$ cat config.mk
export PLATFORM = asap7
export DESIGN_NAME = uart_rx_ctrl
export DESIGN_NICKNAME = d
export VERILOG_FILES = /design/src/rtl/uart_rx_ctrl.sv
export SDC_FILE = /design/constraint.sdc
export NUM_CORES = 1
export LEC_CHECK = 0
export BUFFER_PORTS_ARGS = -buffer_cell BUFx2_ASAP7_75t_R
export CORE_ASPECT_RATIO = 0.6
export CORE_MARGIN = 2
export CORE_UTILIZATION = 56
export CORNER = TC
export DETAILED_ROUTE_END_ITERATION = 8
export MAX_ROUTING_LAYER = M5
export PLACE_DENSITY = 0.78
export REMOVE_ABC_BUFFERS = 1
export SLEW_MARGIN = 20
export SYNTH_ARGS = -nofsm -noshare
export SYNTH_HDL_FRONTEND = slang
export SYNTH_SLANG_ARGS = --single-unit
$ cat constraint.sdc
# times in ps, capacitances in fF
create_clock -name CLK -period 320 [get_ports CLK]
set_clock_uncertainty 20 [all_clocks]
set_input_delay 32 -clock CLK [delete_from_list [all_inputs] [get_ports CLK]]
set_output_delay 32 -clock CLK [all_outputs]
set_load 0.5 [all_outputs]
$ cat src/rtl/uart_rx_ctrl.sv
// Frame-level UART receive controller: start detection, oversample/bit counting,
// shift-in, parity/stop checking. Optional input synchroniser via UART_RX_IN_SYNC_EN.
module uart_rx_ctrl #(
  parameter int DATA_WIDTH = 8
) (
  input  logic                  CLK,
  input  logic                  RST,
  input  logic                  RX_IN,
  input  logic                  PAR_EN,
  input  logic                  PAR_TYP,
  input  logic [4:0]            prescale,
  input  logic                  sampled_bit,
  output logic                  dat_samp_en,
  output logic [4:0]            edge_count,
  output logic [4:0]            presc_q,
  output logic [DATA_WIDTH-1:0] P_DATA,
  output logic                  data_valid,
  output logic                  par_err,
  output logic                  stp_err,
  output logic                  strt_glitch,
  output logic                  busy
`ifdef UART_RX_IN_SYNC_EN
  ,
  output logic                  rx_sync
`endif
);

  localparam int CW = (DATA_WIDTH > 1) ? $clog2(DATA_WIDTH) : 1;
  localparam logic [CW-1:0] LAST_BIT = CW'(DATA_WIDTH - 1);

  typedef enum logic [2:0] {
    IDLE   = 3'd0,
    START  = 3'd1,
    DATA   = 3'd2,
    PARITY = 3'd3,
    STOP   = 3'd4
  } state_t;

  state_t                state_q, state_d;
  logic                  rx_line;
  logic [CW-1:0]         bit_cnt;
  logic [DATA_WIDTH-1:0] shift_reg;
  logic                  par_en_q, par_typ_q, frame_bad;
  logic                  bit_end, par_exp;
  logic                  start_frame, go_data, shift_en, set_bad, load_pd;
  logic                  valid_d, par_err_d, stp_err_d, glitch_d;

`ifdef UART_RX_IN_SYNC_EN
  logic sync1, sync2;

  // Idle-high line: both stages reset to 1 so reset release never looks like a start bit.
  always_ff @(posedge CLK or posedge RST) begin
    if (RST) begin
      sync1 <= 1'b1;
      sync2 <= 1'b1;
    end else begin
      sync1 <= RX_IN;
      sync2 <= sync1;
    end
  end

  assign rx_line = sync2;
  assign rx_sync = sync2;
`else
  assign rx_line = RX_IN;
`endif

  assign busy        = (state_q != IDLE);
  assign dat_samp_en = busy;
  assign bit_end     = busy && (edge_count == (presc_q - 5'd1));
  assign par_exp     = (^shift_reg) ^ par_typ_q;

  always_ff @(posedge CLK or posedge RST) begin
    if (RST) state_q <= IDLE;
    else     state_q <= state_d;
  end

  always_comb begin
    state_d     = state_q;
    start_frame = 1'b0;
    go_data     = 1'b0;
    shift_en    = 1'b0;
    set_bad     = 1'b0;
    load_pd     = 1'b0;
    valid_d     = 1'b0;
    par_err_d   = 1'b0;
    stp_err_d   = 1'b0;
    glitch_d    = 1'b0;
    case (state_q)
      IDLE: begin
        if (!rx_line) begin
          state_d     = START;
          start_frame = 1'b1;
        end
      end
      START: begin
        if (bit_end) begin
          if (!sampled_bit) begin
            state_d = DATA;
            go_data = 1'b1;
          end else begin
            state_d  = IDLE;
            glitch_d = 1'b1;
          end
        end
      end
      DATA: begin
        if (bit_end) begin
          shift_en = 1'b1;
          if (bit_cnt == LAST_BIT) state_d = par_en_q ? PARITY : STOP;
        end
      end
      PARITY: begin
        if (bit_end) begin
          state_d = STOP;
          if (sampled_bit != par_exp) begin
            par_err_d = 1'b1;
            set_bad   = 1'b1;
          end
        end
      end
      STOP: begin
        if (bit_end) begin
          state_d = IDLE;
          if (!sampled_bit) begin
            stp_err_d = 1'b1;
          end else if (!frame_bad) begin
            valid_d = 1'b1;
            load_pd = 1'b1;
          end
        end
      end
      default: state_d = IDLE;
    endcase
  end

  always_ff @(posedge CLK or posedge RST) begin
    if (RST) begin
      edge_count  <= '0;
      bit_cnt     <= '0;
      shift_reg   <= '0;
      P_DATA      <= '0;
      presc_q     <= '0;
      par_en_q    <= 1'b0;
      par_typ_q   <= 1'b0;
      frame_bad   <= 1'b0;
      data_valid  <= 1'b0;
      par_err     <= 1'b0;
      stp_err     <= 1'b0;
      strt_glitch <= 1'b0;
    end else begin
      data_valid  <= valid_d;
      par_err     <= par_err_d;
      stp_err     <= stp_err_d;
      strt_glitch <= glitch_d;

      if (!busy || bit_end) edge_count <= '0;
      else                  edge_count <= edge_count + 5'd1;

      // Frame configuration is frozen at the start edge; only 8 and 16 are legal ratios.
      if (start_frame) begin
        par_en_q  <= PAR_EN;
        par_typ_q <= PAR_TYP;
        presc_q   <= (prescale == 5'd16) ? 5'd16 : 5'd8;
        frame_bad <= 1'b0;
      end else if (set_bad) begin
        frame_bad <= 1'b1;
      end

      if (go_data)       bit_cnt <= '0;
      else if (shift_en) bit_cnt <= bit_cnt + 1'b1;

      if (shift_en) shift_reg <= {sampled_bit, shift_reg[DATA_WIDTH-1:1]};
      if (load_pd)  P_DATA    <= shift_reg;
    end
  end

endmodule

==> impl_metrics.tcl, run 1 <==
set metrics [dict create \
    post_cts_resize_count 0 \
    crit_start_category "register" \
    detail_route.vias_per_cell 6.19 \
    floorplan.die_area_um2 121 \
    layout.nets 277 \
    r2r_end "bit_cnt[1]" \
    dp_hpwl_um 388 \
    postSynthCellCount 178 \
    antenna_violating_nets_post_route 0 \
    chipHeight_um 9.37 \
    ys_types 27 \
    design.core.area_um2 45.4 \
    seqCellArea_um2 13.6 \
    synth_area_leaders "DFFASRHQNx1, XNOR2x2, AOI21x1" \
    layout.core_utilization_pct 74.1 \
    num_antenna_cells 0 \
    p_leak_nw 25.4 \
    yosys_warnings 1 \
    min_path_type "in -> async" \
    worst_r2r_startpoint "edge_count[1]" \
    die_width_um 12.9 \
    grt_pass1_vias 1643 \
    route.layer.m2.wl_um 192 \
    worst-endpoint-arrival_ps 257 \
    wl_m4_um 65 \
    setup.worst_path.end_class "primary output" \
    post-route-period-util_pct 96.7 \
    setup_violations 0 \
    worst-endpoint-required_ps 268 \
    ctsRootBufferMaster "BUFx2" \
    finalHoldViolations 0 \
    hold-worst-slack_ps 6.10 \
    post_dp_cell_area_um2 31.8 \
    worst_setup_hold_path_clk_slew_ps 35 \
    floorplan.rows 19 \
    grt_setup_unrepaired "false" \
    clock.fmax_mhz 3230 \
    portBuffers 31 \
    layout_area_growth_over_synthesis_pct 25.1 \
    total_routed_length_um 506 \
    average_wire_per_cell_in_the_routed_design_um 1.66 \
    num_cts_buffers 5 \
    synth.cell_area_um2 26.9 \
    min_period_ps 309 \
    yosysSeqAreaShare_pct 50.7 \
    area_used_by_multi_input_combinational_logic_um2 11.3 \
    p_per_area_nw_per_um2 16000 \
    maxCapViolations 0 \
    routabilityCongestion 0.601 \
    worst_ir_drop_on_vdd_mv 5.91 \
    h-tree-depth 2 \
    final.fill_count 246 \
    timing.final.ws_setup_ps 10.5 \
    critical_path.max_stage_delay_ps 91 \
    worstSkewPairLatency_ps 53 \
    slew_violations 0 \
    crit_fanout 9 \
    timing.critical_path.slowest_stage_cell "DFFASRHQNx1" \
    track_usage_pct 6.69 \
    firstDrtPassIters 4 \
    dp_slack_ps 12.5 \
    yosys.area.top_type_share_pct 50.7 \
    synth_top_cell_by_area "DFFASRHQNx1" \
    dr_wl_m3_um 224 \
    worst_slew_pin_slew_ps 108 \
    critical_path.startpoint "state_q[2]" \
    initial_utilization_pct 59.2 \
    synth.avg_cell_area_um2 0.151 \
    drive_above_1_share_pct 40.4 \
    clock_tree_from_tritoncts "built" \
    globalRouteOverflowTotal 0 \
    setup.worst_path.end "dat_samp_en" \
    cts-root-to-sink-buffers 2 \
    tritoncts_num_sinks 36 \
    status "finished, final reports clean" \
    relSlewSlack_pct 66.2 \
    grt_pass1_wl_um 803 \
    timing_worst_setup_path_type "reg -> out" \
    pin_count 35 \
    pin_count_of_the_biggest_net_entering_global_routing 37 \
    synth.ff_latch_count 36 \
    drc 0 \
    drt_iter0_markers 46 \
    final.setup.tns_ps 0 \
    r2r_slack_ps 13 \
    crit_chain "AND2x2 > NAND2x1 > BUFx2" \
    final_cell_area_um2 33.7 \
    worst-r2r-cell-count 6 \
    vias 1888 \
]
## timing repair
| item | in CTS | in global routing |
|---|---|---|
| setup buffers | 0 | 3 |
| endpoints found under the hold margin | 44 | 0 |
| setup endpoints to repair | 0 | 1 |
| hold buffers | 12 | 0 |
## Yosys cell counts, drive strengths merged
cell type / count
OR3: 4
XNOR2: 12
TIEHI: 1
AND4: 2
NAND2: 9
TIELO: 1
AO21: 6
AND2: 11
AND3: 7
OA211: 3
AO32: 2
OR4: 5
AO33: 1
AOI21: 16
XOR2: 3
OR2: 3
NOR2: 2
OAI21: 3
INV: 29
OA21: 13
BUF: 8
AND5: 1
DFFASRHQN: 36
## kinds of logic after synthesis
logic type,share of synthesized area (%)
other,0.325
flip-flops,50.7
XOR/XNOR,8.94
AO/OA/AOI/OAI,17.9
AND/OR/NAND/NOR,15.0
buffers and inverters,7.10
## through the flow
stage               cells  power, mW
finish                305      0.540
CTS                   302      0.541
detailed placement    282      0.463
global placement      282      0.461
floorplan             207      0.410
global route          305      0.561
## layout make-up
type                    count  area share, %
flip-flops and latches     36           40.5
multi-input cells         103           33.4
repair buffers             52           11.8
tie cells                  39           5.07
inverters                  29           3.77
well taps                  38           3.29
clock buffers               7           1.82
clock inverters             1          0.260
## worst min path at each step
stage | to | cells after the start
floorplan | strt_glitch | 1
global placement | par_typ_q | 2
detailed placement | par_typ_q | 2
CTS | state_q[0] | 4
global route | state_q[0] | 4
finish | P_DATA[7] | 4
## where the power goes
part	leakage [nW]	switching (mW)	internal, mW
Clock	0.750	0.0438	0.0309
Combinational	18.6	0.114	0.154
Sequential	6.02	0.0377	0.160
Total	25.4	0.196	0.344
## critical path: cells and delay by family (launching register included)
family	cells	cell delay [ps]
buffers and inverters	1	33
DFF	1	91
and+or+nand+nor	2	80
## routing by layer
layer | GRT usage, % | part of all wire [%] | vias up
M1 | - | - | 713
M3 | 8.66 | 44 | 128
M7 | - | 0 | -
M2 | 12.5 | 38 | 1018
M4 | 2.22 | 13 | 29
M5 | 1.94 | 4.5 | 0
M6 | - | 0 | 0
## placed cells by master, fill, tap and decap left out
| master | Yosys | routed |
|---|---|---|
| AO33x2 | 1 | 1 |
| OA211x2 | 3 | 3 |
| BUFx3 | 1 | 8 |
| AO21x2 | 1 | 1 |
| OR3x1 | 4 | 4 |
| AO32x1 | 2 | 2 |
| AND2x2 | 11 | 11 |
| AND3x1 | 7 | 7 |
| OR4x1 | 5 | 5 |
| XNOR2x2 | 12 | 12 |
| OR2x2 | 3 | 3 |
| BUFx6f | 0 | 1 |
| NOR2x1 | 1 | 1 |
| NAND2x1 | 9 | 9 |
| AND5x1 | 1 | 1 |
| TIELOx1 | 1 | 3 |
| DFFASRHQNx1 | 36 | 36 |
| AO21x1 | 5 | 5 |
| XOR2x2 | 3 | 3 |
| INVx1 | 29 | 29 |
| AOI21x1 | 16 | 16 |
| NOR2x2 | 1 | 1 |
| AND4x1 | 2 | 2 |
| INVx4 | 0 | 1 |
| OA21x2 | 13 | 13 |
| BUFx8 | 0 | 1 |
| OAI21x1 | 3 | 3 |
| BUFx2 | 6 | 49 |
| TIEHIx1 | 1 | 36 |
(Power assumes the default switching activity.)
==> inputs of run 2 (changes only) <==
--- a/config.mk
+++ b/config.mk
@@ -8,11 +8,12 @@
 export BUFFER_PORTS_ARGS = -buffer_cell BUFx2_ASAP7_75t_R
 export CORE_ASPECT_RATIO = 0.6
 export CORE_MARGIN = 2
-export CORE_UTILIZATION = 56
+export CORE_UTILIZATION = 58
 export CORNER = TC
+export CTS_BUF_LIST = BUFx4_ASAP7_75t_R
 export DETAILED_ROUTE_END_ITERATION = 8
 export MAX_ROUTING_LAYER = M5
-export PLACE_DENSITY = 0.78
+export PLACE_DENSITY = 0.8
 export REMOVE_ABC_BUFFERS = 1
 export SLEW_MARGIN = 20
 export SYNTH_ARGS = -nofsm -noshare
==> run 2 against run 1 <==
  * Via count up 0.85%
  * Count of clock-buffer cells in the layout down 2
  * Register-to-register slack worse by 7 ps
  * Maximum frequency down 1.3%
  * Global-route usage up 0.55 points
==> impl_metrics.tcl, run 2 (synthesized netlist as in run 1, its figures left out) <==
set metrics [dict create \
    drt_iter0_markers 70 \
    worst_slew_pin_slew_ps 111 \
    maxCapViolations 0 \
    crit_chain "OR3x1 > OR4x1 > AO21x2 > XOR2x2 > AND2x2" \
    timing_worst_setup_path_type "reg -> reg" \
    hold-path-endpoint "shift_reg[7]" \
    die_width_um 12.8 \
    p_leak_nw 24.5 \
    worst_setup_hold_path_clk_slew_ps 23 \
    globalRouteOverflowTotal 0 \
    crit_start_category "register" \
    initial_utilization_pct 63.7 \
    worst-r2r-cell-count 5 \
    vias 1904 \
    grt_setup_unrepaired "false" \
    post-route-period-util_pct 98.0 \
    num_antenna_cells 0 \
    setup.worst_path.end_class "register" \
    average_wire_per_cell_in_the_routed_design_um 1.75 \
    floorplan.die_area_um2 119 \
    firstDrtPassIters 3 \
    mostFrequentLayoutCell "BUFx2" \
    route.layer.m2.wl_um 208 \
    relSlewSlack_pct 65.3 \
    worst_r2r_startpoint "edge_count[0]" \
    cts-root-to-sink-buffers 2 \
    critical_path.startpoint "edge_count[0]" \
    detail_route.vias_per_cell 6.37 \
    grt_pass1_vias 1765 \
    antenna_violating_nets_post_route 0 \
    worst-endpoint-arrival_ps 332 \
    chipHeight_um 9.28 \
    num_cts_buffers 5 \
    min_path_type "in -> reg" \
    r2r_end "bit_cnt[0]" \
    top_library_cells_by_usage_in_the_layout_fill_and_taps_aside "BUFx2, DFFASRHQNx1, TIEHIx1, INVx1, AOI21x1" \
    pin_count 35 \
    slew_violations 0 \
    timing.critical_path.slowest_stage_cell "DFFASRHQNx1" \
    pin_count_of_the_biggest_net_entering_global_routing 37 \
    clock.fmax_mhz 3190 \
    worst_ir_drop_on_vdd_mv 6.13 \
    layout_area_growth_over_synthesis_pct 23.6 \
    worstSkewPairLatency_ps 56 \
    clock_tree_from_tritoncts "built" \
    track_usage_pct 7.24 \
    wl_m4_um 63 \
    grt_pass1_wl_um 863 \
    highest_layer "M5" \
    r2r_slack_ps 6 \
    portBuffers 31 \
    min_period_ps 314 \
    hold_path.startpoint "sampled_bit" \
    path_delay_family "simple AND/OR/NAND/NOR gates" \
    drive_above_1_share_pct 39.5 \
    final.setup.tns_ps 0 \
    dp_hpwl_um 407 \
    critical_path.max_stage_delay_ps 64 \
    ctsRootBufferMaster "BUFx4" \
    routabilityCongestion 0.612 \
    crit_fanout 14 \
    post_cts_resize_count 0 \
    status "finished, final reports clean" \
    wp_buf_inv 0 \
    tritoncts_num_sinks 36 \
    setup_violations 0 \
    drc 0 \
    design.core.area_um2 42.3 \
    hold-worst-slack_ps 2.56 \
    layout.nets 273 \
    worstHoldPathCells 3 \
    finalHoldViolations 0 \
    floorplan.rows 18 \
    total_routed_length_um 522 \
    worst-endpoint-required_ps 339 \
    dr_wl_m3_um 231 \
    p_per_area_nw_per_um2 16300 \
    h-tree-depth 2 \
]
-- run 2: stage by stage --
step,instance area (µm²),cells,worst slack [ps],util (%),total power [mW]
floorplan,27.9,207,17.4,-,0.410
global placement,31.7,280,19.6,75.1,0.458
detailed placement,31.7,280,14.5,75.1,0.463
CTS,33.2,299,10.2,78.7,0.543
global route,33.2,299,2.18,78.7,0.562
finish,33.2,299,6.40,78.7,0.541
-- run 2: cell type report --
class                      count  area, µm²
clock buffer                   5      0.510
clock inverter                 3      0.219
fill                         218       9.01
inverter                      29       1.27
multi-input combinational    103       11.3
sequential                    36       13.6
tap                           36       1.05
tie                           39       1.71
timing repair buffer          48       3.59
-- run 2: repair_timing --
| action | in CTS | in global routing |
|---|---|---|
| endpoints found under the hold margin | 44 | 0 |
| hold buffers | 11 | 0 |
| setup buffers | 0 | 0 |
-- run 2: report_power, final --
part	total (mW)	switching, mW	internal [mW]	leakage (nW)
Clock	0.0787	0.0468	0.0319	0.827
Combinational	0.264	0.112	0.152	17.7
Sequential	0.198	0.0379	0.160	6.02
Total	0.541	0.197	0.344	24.5
-- run 2: worst max path at each step --
stage / to / slack, ps / cells past startpoint
floorplan: bit_cnt[0] / 17 / 5
global placement: bit_cnt[0] / 20 / 5
detailed placement: bit_cnt[0] / 14 / 5
CTS: bit_cnt[0] / 10 / 5
global route: bit_cnt[0] / 2 / 5
finish: bit_cnt[0] / 6 / 5
-- run 2: tightest hold or removal path: cells and delay by family --
family	cells	cell delay, ps
buf+inv	2	37
compound gates	1	25
-- run 2: per-layer routing --
| metal | global-route usage, % | up-vias |
|---|---|---|
| M3 | 10.2 | 138 |
| M2 | 13.3 | 1033 |
| M1 | - | 705 |
| M7 | - | - |
| M6 | - | 0 |
| M5 | 1.58 | 0 |
| M4 | 2.17 | 28 |
==> inputs of run 3 (changes only) <==
--- a/config.mk
+++ b/config.mk
@@ -14,6 +14,7 @@
 export DETAILED_ROUTE_END_ITERATION = 8
 export MAX_ROUTING_LAYER = M5
 export PLACE_DENSITY = 0.8
+export RECOVER_POWER = 50
 export REMOVE_ABC_BUFFERS = 1
 export SLEW_MARGIN = 20
 export SYNTH_ARGS = -nofsm -noshare
==> run 3 against run 2 <==
  * Die area stayed put
  * Sequential power barely moved
  * First-iteration DRC count is the same
  * Global-route usage stayed put
  * Sequential share of layout area is essentially flat
  * Largest cell class unchanged
  * Largest power group unchanged
  * Critical path type unchanged
  * Maximum frequency did not move
  * Count of clock-buffer cells in the layout is the same
  * Hold slack stayed put
  * Via count unchanged
  * Combinational power hardly changed
  * Clock power hardly changed
  * Highest routed layer unchanged
==> impl_metrics.tcl, run 3 (synthesized netlist as in run 1, its figures left out) <==
set metrics [dict create \
    status "finished, final reports clean" \
    path_delay_family "simple AND/OR/NAND/NOR gates" \
    tritoncts_num_sinks 36 \
    design.core.area_um2 42.3 \
    worstSkewPairLatency_ps 56 \
    pin_count 35 \
    worst_setup_hold_path_clk_slew_ps 23 \
    setup.worst_path.end_class "register" \
    crit_start_category "register" \
    layout.nets 273 \
    final.fill_count 219 \
    top_library_cells_by_usage_in_the_layout_fill_and_taps_aside "BUFx2, DFFASRHQNx1, TIEHIx1, INVx1, AOI21x1" \
    min_period_ps 314 \
    num_antenna_cells 0 \
    mostFrequentLayoutCell "BUFx2" \
    routabilityCongestion 0.612 \
    grt_pass1_wl_um 863 \
    timing.final.ws_setup_ps 6.40 \
    wp_buf_inv 0 \
    post-cts-setup-buffers 0 \
    hold_path.startpoint "sampled_bit" \
    worst_ir_drop_on_vdd_mv 6.13 \
    hold-path-endpoint "shift_reg[7]" \
    worst_slew_pin_slew_ps 158 \
    die_width_um 12.8 \
    dp_hpwl_um 407 \
    layout_area_growth_over_synthesis_pct 23.5 \
    timing_worst_setup_path_type "reg -> reg" \
    clock_tree_from_tritoncts "built" \
    grt_pass1_vias 1765 \
    layout.core_utilization_pct 78.6 \
    crit_fanout 14 \
    floorplan.die_area_um2 119 \
    chipHeight_um 9.28 \
    power_mw 0.541 \
    post-route-period-util_pct 98.0 \
    cts-root-to-sink-buffers 2 \
    p_leak_nw 24.5 \
    min_path_type "in -> reg" \
    finalHoldViolations 0 \
    antenna_violating_nets_post_route 0 \
    instances_no_fill 299 \
    worst-r2r-cell-count 5 \
    maxCapViolations 0 \
    relSlewSlack_pct 50.6 \
    detail_route.vias_per_cell 6.37 \
    initial_utilization_pct 63.7 \
    ctsRootBufferMaster "BUFx4" \
    floorplan.rows 18 \
    critical_path_cell_count 5 \
    total_routed_length_um 522 \
    num_cts_buffers 5 \
    worst-endpoint-arrival_ps 332 \
    firstDrtPassIters 3 \
    r2r_end "bit_cnt[0]" \
    dp_slack_ps 14.5 \
    drt_iter0_markers 70 \
    average_wire_per_cell_in_the_routed_design_um 1.75 \
    setup_violations 0 \
    grt_setup_unrepaired "false" \
    hold-worst-slack_ps 2.56 \
    crit_chain "OR3x1 > OR4x1 > AO21x2 > XOR2x2 > AND2x2" \
    portBuffers 31 \
    worst-endpoint-required_ps 339 \
    p_per_area_nw_per_um2 16300 \
    final_cell_area_um2 33.2 \
    final.setup.tns_ps 0 \
    drive_above_1_share_pct 39.5 \
    slew_violations 0 \
    pin_count_of_the_biggest_net_entering_global_routing 37 \
    track_usage_pct 7.24 \
    globalRouteOverflowTotal 0 \
    timing.critical_path.slowest_stage_cell "DFFASRHQNx1" \
    worstHoldPathCells 3 \
    critical_path.max_stage_delay_ps 64 \
    h-tree-depth 2 \
    drc 0 \
    clock.fmax_mhz 3190 \
    worst_r2r_startpoint "edge_count[0]" \
    vias 1904 \
    post_dp_cell_area_um2 31.7 \
    place.detailed.instances 280 \
    r2r_slack_ps 6 \
]
[run 3: changes by cell type in the layout (fill, tap and decap cells not counted)]
cell   before  now
BUFx3       6    5
BUFx2      42   43
[run 3: power breakdown]
group	internal, mW	total, mW	switching (mW)
Sequential	0.160	0.198	0.0379
Combinational	0.152	0.264	0.112
Clock	0.0319	0.0787	0.0468
[run 3: worst max path at each step]
stage | end | start
after floorplan | bit_cnt[0] | edge_count[0]
after global placement | bit_cnt[0] | edge_count[2]
after detailed placement | bit_cnt[0] | edge_count[0]
after CTS | bit_cnt[0] | edge_count[0]
after global routing | bit_cnt[0] | edge_count[1]
final | bit_cnt[0] | edge_count[0]
[run 3: repair_timing]
item / 4_1_cts / 5_1_grt
hold endpoints to repair: 44 / 0
setup endpoints to repair: 0 / 0
hold buffers: 11 / 0
gates resized for setup: 0 / 0
[run 3: routing by layer]
| layer | wire [µm] | global-route usage, % | vias up |
|---|---|---|---|
| M1 | - | - | 705 |
| M2 | 208 | 13.3 | 1033 |
| M3 | 231 | 10.2 | 138 |
| M4 | 63 | 2.17 | 28 |
| M5 | 19 | 1.58 | 0 |
| M6 | 0 | - | 0 |
| M7 | 0 | - | - |
[run 3: cell type report]
| class | count | area [µm²] | share of cell area, % |
|---|---|---|---|
| multi-input cells | 103 | 11.3 | 33.9 |
| repair buffers | 48 | 3.57 | 10.8 |
| clock buffers | 5 | 0.510 | 1.54 |
| well taps | 36 | 1.05 | 3.16 |
| tie cells | 39 | 1.71 | 5.13 |
| flip-flops and latches | 36 | 13.6 | 41.1 |
| clock inverters | 3 | 0.219 | 0.658 |
| inverters | 29 | 1.27 | 3.82 |
[run 3: worst register-to-register path, stage delays in order, from the launching register on]
cell         delay [ps]
DFFASRHQNx1          64
OR3x1                46
OR4x1                53
AO21x2               49
XOR2x2               46
AND2x2               19
